--- config.mk ---
export PLATFORM = asap7
export DESIGN_NAME = flasher_state_counter
export DESIGN_NICKNAME = d
export VERILOG_FILES = /design/src/rtl/flasher_state_counter.sv
export SDC_FILE = /design/constraint.sdc
export NUM_CORES = 1
export LEC_CHECK = 0
export BUFFER_PORTS_ARGS = -buffer_cell BUFx2_ASAP7_75t_R
export CORE_MARGIN = 0.75
export CORE_UTILIZATION = 57
export CORNER = TC
export DETAILED_ROUTE_END_ITERATION = 12
export HOLD_SLACK_MARGIN = 12.0
export PLACE_DENSITY = 0.79
export SLEW_MARGIN = 20
export SYNTH_ARGS = -nofsm -noshare
export SYNTH_HDL_FRONTEND = slang
export SYNTH_SLANG_ARGS = --single-unit
export TNS_END_PERCENT = 50
--- constraint.sdc ---
# times in ps, capacitances in fF
create_clock -name clk -period 320 [get_ports clk]
set_clock_uncertainty 5 [all_clocks]
set_input_delay 48 -clock clk [delete_from_list [all_inputs] [get_ports clk]]
set_output_delay 48 -clock clk [all_outputs]
set_load 2 [all_outputs]
--- src/rtl/flasher_state_counter.sv ---
// Sequential half of the lamp flasher: state/count registers, tick
// prescaler, flick synchronizer with pending latch, thermometer lamps.
module flasher_state_counter #(
  parameter int TICK_DIV    = 16,
  parameter int SYNC_STAGES = 2,
  parameter int NUM_LAMPS   = 16
) (
  input  logic                 clk,
  input  logic                 rst_n,
  input  logic                 flk_in,
  input  logic [2:0]           nxt_st,
  output logic [2:0]           cur_st,
  output logic [4:0]           count,
  output logic                 flk,
  output logic                 tick,
  output logic [NUM_LAMPS-1:0] led
);

  typedef enum logic [2:0] {
    ST_INIT = 3'd0,
    ST_0_15 = 3'd1,
    ST_15_5 = 3'd2,
    ST_5_10 = 3'd3,
    ST_10_0 = 3'd4,
    ST_0_5  = 3'd5,
    ST_5_0  = 3'd6,
    ST_BAD  = 3'd7
  } st_t;

  localparam logic [15:0] PMAX = 16'(TICK_DIV - 1);
  localparam logic [4:0]  CMAX = 5'(NUM_LAMPS);

  st_t                  r_st;
  st_t                  w_nst;
  logic [4:0]           r_cnt;
  logic [4:0]           w_ncnt;
  logic [15:0]          r_presc;
  logic [SYNC_STAGES-1:0] r_sync;
  logic                 r_flk_d;
  logic                 r_pend;
  logic [NUM_LAMPS-1:0] r_led;
  logic [NUM_LAMPS-1:0] w_therm;
  logic                 w_tick;
  logic                 w_flk_s;

  // Gated by rst_n so TICK_DIV=1 stays quiet while in reset.
  assign w_tick  = rst_n & (r_presc == PMAX);
  assign w_flk_s = r_sync[SYNC_STAGES-1];

  always_comb begin
    w_nst  = st_t'(nxt_st);
    w_ncnt = r_cnt;
    case (w_nst)
      ST_0_15, ST_5_10, ST_0_5:
        w_ncnt = (r_cnt >= CMAX) ? CMAX : r_cnt + 5'd1;
      ST_15_5, ST_10_0, ST_5_0:
        w_ncnt = (r_cnt == 5'd0) ? 5'd0 : r_cnt - 5'd1;
      ST_BAD: begin
        w_nst  = ST_INIT;
        w_ncnt = 5'd0;
      end
      default: w_ncnt = 5'd0;
    endcase
  end

  always_comb begin
    w_therm = '0;
    for (int i = 0; i < NUM_LAMPS; i++) begin
      w_therm[i] = (5'(i) < r_cnt);
    end
  end

  always_ff @(posedge clk or negedge rst_n) begin
    if (!rst_n) begin
      r_presc <= '0;
      r_sync  <= '0;
      r_flk_d <= 1'b0;
      r_pend  <= 1'b0;
    end else begin
      r_presc <= (r_presc == PMAX) ? '0 : r_presc + 16'd1;
      r_sync  <= {r_sync[SYNC_STAGES-2:0], flk_in};
      r_flk_d <= w_flk_s;
      // An edge landing on a tick is consumed directly via flk_s.
      if (w_tick) begin
        r_pend <= 1'b0;
      end else if (w_flk_s && !r_flk_d) begin
        r_pend <= 1'b1;
      end
    end
  end

  always_ff @(posedge clk or negedge rst_n) begin
    if (!rst_n) begin
      r_st  <= ST_INIT;
      r_cnt <= '0;
      r_led <= '0;
    end else begin
      if (w_tick) begin
        r_st  <= w_nst;
        r_cnt <= w_ncnt;
      end
      r_led <= w_therm;
    end
  end

  assign cur_st = r_st;
  assign count  = r_cnt;
  assign flk    = w_flk_s | r_pend;
  assign tick   = w_tick;
  assign led    = r_led;

endmodule

# Word level (Yosys, flattened, before mapping)
# Cells that the tools add are included.
# W data, S select, Z words.
[op_classes]
n_reduce_logical = 6
order_cmp = 17
mux = 7
addsub = 3
n_eq_ne = 8
n_bitwise = 2
[ops]
columns = ["op", "count"]
rows = [
  ["$lt A4 B5 Y1 const A", 8],
  ["$lt A3 B5 Y1 const A", 4],
  ["$add A16 B1 Y16 const B", 1],
  ["$eq A16 B4 Y1 const B", 1],
  ["$mux W16", 1],
  ["$eq A3 B3 Y1 const B", 4],
  ["$lt A1 B5 Y1 const A", 2],
  ["$lt A2 B5 Y1 const A", 2],
  ["$mux W5", 2],
  ["$pmux W5 S2", 1],
  ["$eq A3 B2 Y1 const B", 2],
  ["$reduce_or A3 Y1", 2],
  ["$add A5 B1 Y5 const B", 1],
  ["$ge A5 B5 Y1 const B", 1],
  ["$logic_not A5 Y1", 1],
  ["$sub A5 B1 Y5 const B", 1],
  ["$eq A3 B1 Y1 const B", 1],
  ["$mux W3", 1],
  ["$mux W1", 2],
  ["$reduce_bool A2 Y1", 1],
  ["$and A1 B1 Y1", 1],
  ["$logic_and A1 B1 Y1", 1],
  ["$logic_not A1 Y1", 1],
  ["$or A1 B1 Y1", 1],
]
[word_totals]
out_inout_bits = 26
wordCells = 50
in_bits = 6
register_bits = 44

# Longest topological paths before layout
# Gate-level depths: netlist (run 1).
[depth]
word_depth = 4
mapped_depth = 6
ltp_nobuf = 5

# Worst setup path after synthesis (run 1)
# OpenSTA, ideal clock, no wires.
[synth_path]
kind = "reg-to-reg"
startpoint = "reg r_presc[0]"
endpoint = "reg r_presc[15]"
path_buffers = 1
synth_period_minus_slack_ps = 286.8
setup_time_ps = 18.9
path_stages_with_launch = 6
arrival_time_ps = 262.9
setup_slack_ps = 33.2
required_ps = 296.1
path_cell_list = "DFFASRHQNx1 OR4x1 BUFx6f OR3x2 OR5x1 XOR2x2"
[synth_between]
elab_chain_cells = 2
elab_cells_between_ends = 3
cone_classes = "add/sub (1); eq/ne (1); mux (1)"
[synth_lines]
columns = ["element", "line_no", "source"]
rows = [
  ["start, declared", "37", "logic [15:0] r_presc;"],
  ["start signal, assigned", "80", "r_presc <= (r_presc == PMAX) ? '0 : r_presc + 16'd1;"],
  ["$add A16 B1 Y16 / $eq A16 B4 Y1 (equally long branches)", "80", ""],
  ["$mux W16 (*)", "80", ""],
]
# Every way passes the cells marked *; elsewhere a longest branch is shown, timed or not.
# A chain may end at the register's enable or synchronous reset.

# Worst setup path after layout (run 1)
[layout_path]
startpoint = "reg r_presc[13]"
endpoint = "out tick"
[layout_between]
elab_chain_cells = 2
[layout_lines]
columns = ["element", "line_no", "source"]
rows = [
  ["$eq A16 B4 Y1", "47", "assign w_tick = rst_n & (r_presc == PMAX);"],
  ["$and A1 B1 Y1", "47", ""],
  ["end, declared", "15", "output logic tick,"],
]
# Every way passes these cells.

==> results of run 1 <==
-- timing repair --
item                                    CTS  global route
gates resized for setup                   0             1
hold endpoints to repair                  1             0
pin swaps                                 1             2
setup buffers                             6             8
hold buffers                              2             0
endpoints found under the setup margin    1             1
-- flip-flops by register name (all words and copies together), names as in the netlist --
name and count:
r_flk_d 1, led 16, r_pend 1, r_sync 2
count 5, r_presc 16, cur_st 3
-- layout by cell type (no fill, tap or decap), drive strengths merged --
master | synthesis | routed
AND2 | 4 | 4
AND3 | 7 | 7
AND4 | 9 | 9
AND5 | 1 | 1
AO21 | 10 | 10
AO32 | 3 | 3
AOI21 | 2 | 2
AOI22 | 1 | 1
BUF | 8 | 62
DFFASRHQN | 44 | 44
INV | 33 | 33
NAND2 | 11 | 11
NAND3 | 3 | 3
NOR2 | 4 | 4
NOR3 | 1 | 1
OA21 | 2 | 2
OA211 | 3 | 3
OAI21 | 6 | 6
OAI22 | 2 | 2
OR2 | 7 | 7
OR3 | 11 | 11
OR4 | 4 | 4
OR5 | 1 | 1
TIEHI | 1 | 44
XNOR2 | 1 | 1
XOR2 | 10 | 10
-- power by group through the flow --
stage                     sequential (mW)  clock, mW  combinational, mW
after global placement              0.153          0             0.0721
after global routing                0.150      0.108             0.0774
after floorplan                     0.146          0             0.0564
final                               0.149      0.102             0.0728
after detailed placement            0.153          0             0.0727
after CTS                           0.149      0.103             0.0732
-- worst max path at each step --
stage / from / to / slack, ps / depth (start not counted)
final: r_presc[13] / tick / 9 / 5
after global routing: r_presc[0] / tick / -4 / 6
after CTS: r_presc[4] / tick / 4 / 6
after detailed placement: r_presc[5] / r_presc[15] / 42 / 4
after global placement: r_presc[5] / r_presc[15] / 46 / 4
after floorplan: r_presc[0] / r_presc[15] / 33 / 5
-- routing by layer --
layer / global-route usage / routed length [um] / vias to the layer above
M1: - / - / 767
M2: 0.1475 / 144 / 1079
M3: 0.1726 / 246 / 93
M4: 0.02845 / 36 / 24
M5: 0.02649 / 18 / 0
M6: 0 / 0 / 0
M7: 0 / 0 / -
-- logic make-up after synthesis --
| logic type | count (synthesis) |
|---|---|
| other | 1 |
| buffers and inverters | 41 |
| xor gates and xnor gates | 11 |
| and+or+nand+nor | 63 |
| AOI/OAI and AO/OA | 29 |
| DFF | 44 |
-- area by class of cell --
class	count	area, um2
multi-input combinational	103	11.07
timing repair buffer	54	4.301
clock buffer	8	0.9477
sequential	44	16.68
tie	44	1.925
tap	52	1.516
fill	267	12.90
inverter	33	1.458
-- worst max-delay path, stage by stage (launching register included) --
cell	delay [ps]
DFFASRHQNx1_ASAP7_75t_R	76
AND4x1_ASAP7_75t_R	43
AND3x1_ASAP7_75t_R	34
NAND2x1_ASAP7_75t_R	16
INVx2_ASAP7_75t_R	13
BUFx2_ASAP7_75t_R	22
-- stage by stage --
step	worst slack [ps]	util	cells	hold WS, ps
3_5_place_dp	41.94	0.7009	315	42.72
6_report	8.637	0.7460	338	16.87
2_1_floorplan	33.24	-	232	21.84
5_1_grt	-4.244	0.7460	338	12.48
3_3_place_gp	45.70	0.7009	315	41.78
4_1_cts	3.990	0.7328	331	15.71
-- synthesized netlist by cell type --
library cell	instances	area, um2
DFFASRHQNx1_ASAP7_75t_R	44	16.68
INVx1_ASAP7_75t_R	32	1.400
NAND2x1_ASAP7_75t_R	11	0.9623
AO21x1_ASAP7_75t_R	10	0.8748
OR3x1_ASAP7_75t_R	10	0.8748
XOR2x2_ASAP7_75t_R	10	1.604
AND4x1_ASAP7_75t_R	9	0.9185
AND3x1_ASAP7_75t_R	7	0.6124
BUFx2_ASAP7_75t_R	7	0.5103
OR2x2_ASAP7_75t_R	7	0.6124
OAI21x1_ASAP7_75t_R	6	0.6998
AND2x2_ASAP7_75t_R	4	0.3499
AO32x1_ASAP7_75t_R	3	0.3499
NAND3x1_ASAP7_75t_R	3	0.4811
NOR2x1_ASAP7_75t_R	3	0.2624
OA211x2_ASAP7_75t_R	3	0.3499
AOI21x1_ASAP7_75t_R	2	0.2333
OA21x2_ASAP7_75t_R	2	0.2041
OAI22x1_ASAP7_75t_R	2	0.2916
OR4x1_ASAP7_75t_R	2	0.2041
OR4x2_ASAP7_75t_R	2	0.2333
AND5x1_ASAP7_75t_R	1	0.1166
AOI22x1_ASAP7_75t_R	1	0.1458
BUFx6f_ASAP7_75t_R	1	0.1458
INVx2_ASAP7_75t_R	1	0.05832
NOR2x2_ASAP7_75t_R	1	0.1458
NOR3x1_ASAP7_75t_R	1	0.1604
OR3x2_ASAP7_75t_R	1	0.1021
OR5x1_ASAP7_75t_R	1	0.1166
TIEHIx1_ASAP7_75t_R	1	0.04374
XNOR2x2_ASAP7_75t_R	1	0.1604
==> impl_metrics.env, run 1 <==
export IMPL_worstHoldStart="flk_in"
export IMPL_synthesis_instances=189
export IMPL_synth_cell_types=31
export IMPL_drt_wirelength_per_cell_um=1.320
export IMPL_critical_path_endpoint_type="output pin"
export IMPL_die_height_um=8.743
export IMPL_timing_final_crit_period_ps=311.4
export IMPL_first_global_vias=1827
export IMPL_worstHoldEndpoint="r_sync[0]"
export IMPL_finalHoldViolCount=0
export IMPL_final_layout_size_suffix_gt1_frac=0.3287
export IMPL_highest_attainable_clock_frequency_mhz=3212
export IMPL_synthesized_area_fraction_occupied_by_adder_cells=0
export IMPL_worst_path_max_fanout=4
export IMPL_r2r_start="r_presc[0]"
export IMPL_detail_route_vias_per_cell=5.808
export IMPL_die_width_um=8.743
export IMPL_grtUsageTotal=0.07709
export IMPL_power_total_uw=323.1
export IMPL_peakVddDrop_uv=2579
export IMPL_clkLatencyLatePin_ps=55
export IMPL_drt_pre_antenna_iters=3
export IMPL_outcome="completed"
export IMPL_crit_type="reg2out"
export IMPL_synth_comb_area_leader="simple AND/OR/NAND/NOR gates"
export IMPL_maxCapViolCount=0
export IMPL_clock_tree_htree_level_count=2
export IMPL_initial_utilization=0.5887
export IMPL_antenna_diode_count=0
export IMPL_synth_xor_area_frac=0.05900
export IMPL_vias_after_detailed_routing=1963
export IMPL_slew_viol_final=0
export IMPL_clock_power_share=0.315
export IMPL_syn_area_per_cell_um2=0.1582
export IMPL_core_rowCount=26
export IMPL_io_pins=32
export IMPL_p_r_area_growth_vs_syn_pct=26.72
export IMPL_floorplan_core_area_um2=50.80
export IMPL_grt_start_max_net_pins=45
export IMPL_worst_r2r_path_depth=5
export IMPL_dp_hpwl_um=329.2
export IMPL_power_net_switching_uw=101.7
export IMPL_design_final_nets=291
export IMPL_class_of_the_tightest_hold_or_removal_check="in2reg"
export IMPL_grt_pass1_wl_um=769
export IMPL_critPathRequiredTime_ps=267
export IMPL_hold_path_cell_count=3
export IMPL_pwr_density_cell_nw_per_um2=8525
export IMPL_power_combinational_fraction=0.225
export IMPL_routed_wirelength_um=446
export IMPL_port_buffer_count=31
export IMPL_finalSetupViolations=0
export IMPL_numClockSinks=44
export IMPL_intPower_uw=221.3
export IMPL_initialDrtViolationCount=32
export IMPL_slew_headroom=0.6023
export IMPL_post_synth_and_or_nand_nor_area_fraction=0.2058
export IMPL_timing_critical_path_arrival_ps=258
export IMPL_yosysWarnings=1
export IMPL_postLayoutCellArea_um2=37.89
export IMPL_final_min_period_over_clock_period=0.9730
export IMPL_clockRootBuffer="BUFx2_ASAP7_75t_R"
export IMPL_compound_gate_portion_of_the_synthesized_area=0.1053
export IMPL_numCtsBuffers=5
export IMPL_syn_area_um2=29.90
export IMPL_number_of_synthesized_register_bits=44
export IMPL_synth_seq_area_share=0.5578
export IMPL_power_switching_share=0.3147
export IMPL_place_congestion=0.4983
export IMPL_regToRegEndpoint="r_presc[15]"
export IMPL_path_clk_slew_ps=37
export IMPL_total_leakage_power_nw=27.56
export IMPL_timing_reg2reg_setup_slack_ps=34
export IMPL_worst_pin_slew_ps=127.3
export IMPL_gr_total_overflow=0
export IMPL_fp_dieArea_um2=76.44
export IMPL_remaining_drc_errors=0
export IMPL_post_dp_cell_area_um2=35.60
export IMPL_seq_power_share=0.460
export IMPL_tritoncts="done"
export IMPL_fin_setup_tns_ps=0
export IMPL_startpoint_type="register"
export IMPL_route_antenna_remaining_nets=0
export IMPL_clock_tree_buffer_depth=2
Note: power is estimated with default switching activity, not from simulation.
==> inputs of run 2 (changes only) <==
- REMOVE_ABC_BUFFERS: unset -> 1
==> run 2 against run 1 <==
  * Die area did not move
  * Critical endpoint unchanged
  * First-iteration DRC count rose by 50%
  * Largest cell class unchanged
  * Critical path depth did not move
  * Count of clock-buffer cells in the layout did not move
  * Global-route usage rose by 0.44 points
  * Largest power group unchanged
  * Setup slack improved by 4.3 ps
  * Flip-flop and latch count did not move
  * Hold slack got worse by 0.29 ps
==> impl_metrics.env, run 2 (same netlist as run 1, synthesis figures left out) <==
export IMPL_first_global_vias=1846
export IMPL_path_clk_slew_ps=38
export IMPL_finalWorstSetupSlack_ps=12.90
export IMPL_slew_headroom=0.6118
export IMPL_p_r_area_growth_vs_syn_pct=28.57
export IMPL_total_of_fill_cells_in_the_finished_design=242
export IMPL_die_height_um=8.743
export IMPL_timing_critical_path_arrival_ps=254
export IMPL_slew_viol_final=0
export IMPL_numCtsBuffers=5
export IMPL_grt_start_max_net_pins=45
export IMPL_largest_stage_delay_on_the_critical_path_ps=70
export IMPL_total_leakage_power_nw=28.82
export IMPL_place_worst_setup_slack_ps=19.29
export IMPL_place_congestion=0.5137
export IMPL_crit_type="reg2out"
export IMPL_pwr_density_cell_nw_per_um2=8417
export IMPL_port_buffer_count=31
export IMPL_design_final_nets=297
export IMPL_most_frequent_cells_in_the_layout="DFFASRHQNx1_ASAP7_75t_R, TIEHIx1_ASAP7_75t_R, BUFx2_ASAP7_75t_R, INVx1_ASAP7_75t_R, BUFx3_ASAP7_75t_R"
export IMPL_clkLatencyLatePin_ps=55
export IMPL_worst_r2r_path_depth=5
export IMPL_critPathRequiredTime_ps=267
export IMPL_worst_pin_slew_ps=124.2
export IMPL_finalHoldViolCount=0
export IMPL_initial_utilization=0.5887
export IMPL_critical_path_endpoint_type="output pin"
export IMPL_grt_pass1_wl_um=804
export IMPL_final_layout_size_suffix_gt1_frac=0.3527
export IMPL_drt_wirelength_per_cell_um=1.381
export IMPL_vias_after_detailed_routing=2053
export IMPL_gr_total_overflow=0
export IMPL_fp_dieArea_um2=76.44
export IMPL_highest_attainable_clock_frequency_mhz=3256
export IMPL_core_rowCount=26
export IMPL_initialDrtViolationCount=48
export IMPL_floorplan_core_area_um2=50.80
export IMPL_finalSetupViolations=0
export IMPL_worstPathCellList="AND4x1, AND3x2, NAND2x2, INVx2, BUFx2"
export IMPL_clock_tree_buffer_depth=2
export IMPL_drt_pre_antenna_iters=2
export IMPL_class_of_the_tightest_hold_or_removal_check="in2reg"
export IMPL_route_antenna_remaining_nets=0
export IMPL_clockRootBuffer="BUFx2_ASAP7_75t_R"
export IMPL_peakVddDrop_uv=2628
export IMPL_worst_path_max_delay_cell="DFFASRHQNx1_ASAP7_75t_R"
export IMPL_hold_path_cell_count=3
export IMPL_outcome="completed"
export IMPL_antenna_diode_count=0
export IMPL_grtUsageTotal=0.08152
export IMPL_rsz_0062_raised_after_global_routing="false"
export IMPL_tritoncts="done"
export IMPL_io_pins=32
export IMPL_fin_setup_tns_ps=0
export IMPL_detail_route_vias_per_cell=5.968
export IMPL_startpoint_type="register"
export IMPL_dp_hpwl_um=334.3
export IMPL_worst_path_max_fanout=4
export IMPL_maxCapViolCount=0
export IMPL_routed_wirelength_um=475
export IMPL_timing_final_crit_period_ps=307.1
export IMPL_numClockSinks=44
export IMPL_clock_tree_htree_level_count=2
export IMPL_remaining_drc_errors=0
export IMPL_die_width_um=8.743
export IMPL_final_min_period_over_clock_period=0.9597
run 2: cell types whose count changed in the layout (fill, tap and decap cells not counted), sizes merged:
cell  delta
BUF      +6
run 2: through the flow:
step                      hold WS, ps  power, mW  instance area [um2]  instances  utilization
final                           16.57     0.3236                38.45        344       0.7569
after global routing            12.99     0.3358                38.45        344       0.7569
after CTS                       15.70     0.3250                37.73        336       0.7428
after detailed placement        42.68     0.2256                35.52        314       0.6992
after global placement          41.86     0.2252                35.52        314       0.6992
after floorplan                 21.84     0.1984                31.13        224            -
run 2: worst paths after layout:
| path | from | to | slack (ps) |
|---|---|---|---|
| worst max-delay path | r_presc[15] | tick | 13 |
| worst min-delay path | flk_in | r_sync[0] | 17 |
| worst max register to register | r_presc[2] | r_presc[15] | 16 |
| worst min register to register | r_sync[0] | r_sync[1] | 40 |
| max in group asynchronous | rst_n | led[4] | 258 |
| min in group asynchronous | rst_n | cur_st[1] | 19 |
run 2: report_power, final:
group | switching [mW] | internal [mW]
Combinational | 0.0420 | 0.0322
Clock | 0.0497 | 0.0524
Sequential | 0.0106 | 0.137
Total | 0.102 | 0.221
run 2: layout make-up:
| cell class | count | area, um2 | share of cell area |
|---|---|---|---|
| timing repair buffer | 60 | 4.768 | 0.1240 |
| sequential | 44 | 16.68 | 0.4338 |
| multi-input combinational | 103 | 11.15 | 0.2901 |
| tie | 44 | 1.925 | 0.05006 |
| clock buffer | 8 | 0.9477 | 0.02465 |
| inverter | 33 | 1.458 | 0.03792 |
| tap | 52 | 1.516 | 0.03944 |
run 2: timing repair:
item / 4_1_cts / 5_1_grt
gates resized for setup: 2 / 1
setup buffers: 12 / 8
pin swaps: 1 / 2
setup endpoints to repair: 1 / 1
hold buffers: 2 / 0
hold endpoints to repair: 1 / 0
run 2: critical path: cells and delay by family (launching register included):
family        cells  cell delay, ps
buf+inv           2              35
simple gates      3              93
flops             1              70
run 2: routing by layer:
layer  track usage  vias to the layer above  routed length, um  share of wire
M1               -                      779                  -              -
M7               0                        -                  0              0
M3          0.1597                      157                241           0.51
M4         0.03221                       24                 54           0.11
M5         0.02706                        0                 15          0.032
M2          0.1822                     1093                164           0.35
M6               0                        0                  0              0
==> inputs of run 3 (changes only) <==
- CORE_UTILIZATION: 57 -> 46
- PLACE_DENSITY: 0.79 -> 0.68
- clock period: 320 -> 255 ps (I/O delays scaled with it)
==> run 3 against run 2 <==
  * Highest routed layer unchanged
  * Via count grew 0.83%
  * Non-clock buffer count grew 23
  * Sequential power up 22%
  * Cell count grew 8.4%
  * First-iteration DRC count down 17%
  * Hold slack improved by 2.5 ps
  * Wire length is 5.5% higher
  * Design area up 5.5%
  * Sequential share of layout area fell by 2.3 points
  * Critical path depth grew 1
  * The flow now finishes with violations (negative setup slack)
  * Core utilization decreased by 11 points
==> impl_metrics.env, run 3 (same netlist as run 1, synthesis figures left out) <==
export IMPL_outcome="finished with violations"
export IMPL_violations="negative setup slack"
export IMPL_numClockSinks=44
export IMPL_place_congestion=0.5190
export IMPL_maxCapViolCount=0
export IMPL_port_buffer_count=31
export IMPL_vias_after_detailed_routing=2070
export IMPL_slew_viol_final=0
export IMPL_clock_tree_htree_level_count=2
export IMPL_peakVddDrop_uv=2141
export IMPL_finished_layout_cells=373
export IMPL_tritoncts="done"
export IMPL_drt_pre_antenna_iters=3
export IMPL_highest_attainable_clock_frequency_mhz=3309
export IMPL_fp_dieArea_um2=91.43
export IMPL_post_place_cells=341
export IMPL_critical_path_endpoint_type="output pin"
export IMPL_crit_type="reg2out"
export IMPL_clockRootBuffer="BUFx2_ASAP7_75t_R"
export IMPL_multi_input_comb_area_um2=11.07
export IMPL_dp_hpwl_um=356.4
export IMPL_antenna_diode_count=0
export IMPL_gr_total_overflow=0
export IMPL_remaining_drc_errors=0
export IMPL_area_sequential_um2=16.68
export IMPL_finalSetupViolations=8
export IMPL_total_of_fill_cells_in_the_finished_design=343
export IMPL_numCtsBuffers=5
export IMPL_initial_utilization=0.4747
export IMPL_slew_headroom=0.5657
export IMPL_m2Wirelength_um=186
export IMPL_critPathRequiredTime_ps=212
export IMPL_floorplan_core_area_um2=63.00
export IMPL_most_frequent_cells_in_the_layout="DFFASRHQNx1_ASAP7_75t_R, TIEHIx1_ASAP7_75t_R, BUFx2_ASAP7_75t_R, BUFx3_ASAP7_75t_R, INVx1_ASAP7_75t_R"
export IMPL_design_final_nets=320
export IMPL_m4_length_um=42
export IMPL_grt_pass1_wl_um=824
export IMPL_routed_wl_m3_um=257
export IMPL_die_height_um=9.562
export IMPL_die_width_um=9.562
export IMPL_finalWorstSetupSlack_ps=-47.21
export IMPL_timing_final_crit_period_ps=302.2
export IMPL_grt_start_max_net_pins=45
export IMPL_clock_tree_buffer_depth=2
export IMPL_clkLatencyLatePin_ps=56
export IMPL_worst_path_max_fanout=3
export IMPL_route_antenna_remaining_nets=0
export IMPL_total_leakage_power_nw=32.65
export IMPL_fin_setup_tns_ps=-124.0
export IMPL_grtUsageTotal=0.07215
export IMPL_pwr_density_cell_nw_per_um2=9657
export IMPL_class_of_the_tightest_hold_or_removal_check="in2async"
export IMPL_drt_wirelength_per_cell_um=1.343
export IMPL_p_r_area_growth_vs_syn_pct=35.69
export IMPL_routed_wirelength_um=501
export IMPL_detail_route_vias_per_cell=5.550
export IMPL_worst_pin_slew_ps=139.0
export IMPL_io_pins=32
export IMPL_startpoint_type="register"
export IMPL_timing_critical_path_arrival_ps=259
export IMPL_path_clk_slew_ps=40
export IMPL_finalHoldViolCount=0
export IMPL_rsz_0062_raised_after_global_routing="true"
export IMPL_first_global_vias=1892
export IMPL_initialDrtViolationCount=40
export IMPL_final_layout_size_suffix_gt1_frac=0.3968
export IMPL_final_min_period_over_clock_period=1.185
export IMPL_core_rowCount=29
## run 3: cell types whose count changed in the layout (fill, tap and decap cells not counted)
cell | previous run | this run
BUFx10_ASAP7_75t_R | 2 | 0
BUFx6f_ASAP7_75t_R | 0 | 5
OR4x1_ASAP7_75t_R | 1 | 2
AND3x2_ASAP7_75t_R | 1 | 0
AND3x1_ASAP7_75t_R | 6 | 7
BUFx3_ASAP7_75t_R | 27 | 42
INVx4_ASAP7_75t_R | 0 | 1
BUFx2_ASAP7_75t_R | 38 | 42
INVx2_ASAP7_75t_R | 1 | 3
NAND2x2_ASAP7_75t_R | 1 | 0
NAND2x1_ASAP7_75t_R | 10 | 11
INVx1_ASAP7_75t_R | 32 | 30
OR4x2_ASAP7_75t_R | 3 | 2
## run 3: worst paths after layout
| path | to | slack (ps) | from | cells past startpoint |
|---|---|---|---|---|
| max | tick | -47 | r_presc[5] | 6 |
| min | r_presc[3] | 19 | rst_n | 3 |
| max reg2reg | r_presc[15] | -24 | r_presc[3] | 5 |
| min reg2reg | r_sync[1] | 39 | r_sync[0] | 1 |
| max in group asynchronous | led[10] | 183 | rst_n | 3 |
| min in group clk | r_sync[0] | 23 | flk_in | 4 |
## run 3: timing repair
action                                  CTS  global route
setup buffers                            10             8
endpoints found under the setup margin   12            17
gates resized for setup                   8             6
hold endpoints to repair                 27             0
pin swaps                                14            11
hold buffers                              7             0
## run 3: critical path, cell delays in order (launching register included)
cell                     delay, ps
DFFASRHQNx1_ASAP7_75t_R         67
BUFx3_ASAP7_75t_R               24
AND4x1_ASAP7_75t_R              34
AND3x1_ASAP7_75t_R              32
NAND2x1_ASAP7_75t_R             15
INVx2_ASAP7_75t_R               11
BUFx3_ASAP7_75t_R               19
## run 3: report_power, final
part           internal [mW]  leakage (nW)  switching (mW)
Clock                 0.0388         0.750          0.0643
Sequential             0.171          7.31         0.00746
Combinational         0.0487          24.6          0.0610
Total                  0.259          32.6           0.133
## run 3: per-layer routing
layer	track usage	part of all wire
M2	0.1545	0.37
M3	0.1501	0.51
M4	0.02390	0.084
M5	0.02308	0.028
M6	0	0
M7	0	0
## run 3: through the flow
step	cell area, um2	util	hold slack [ps]	setup WS, ps	total power, mW
after floorplan	31.13	-	12.09	-45.51	0.2489
after global placement	37.53	0.5957	38.60	2.654	0.2870
after detailed placement	37.53	0.5957	38.84	-3.965	0.2875
after CTS	39.88	0.6330	20.98	-49.82	0.3932
after global routing	40.58	0.6441	19.88	-58.53	0.4065
final	40.58	0.6441	19.10	-47.21	0.3918
## run 3: final cells by class
cell class              instances  share of cell area
multi-input cells             103              0.2727
flip-flops and latches         44              0.4111
tie cells                      44             0.04743
well taps                      58             0.04168
clock buffers                   7             0.01509
clock inverters                 1            0.002156
inverters                      33             0.03665
repair buffers                 83              0.1732
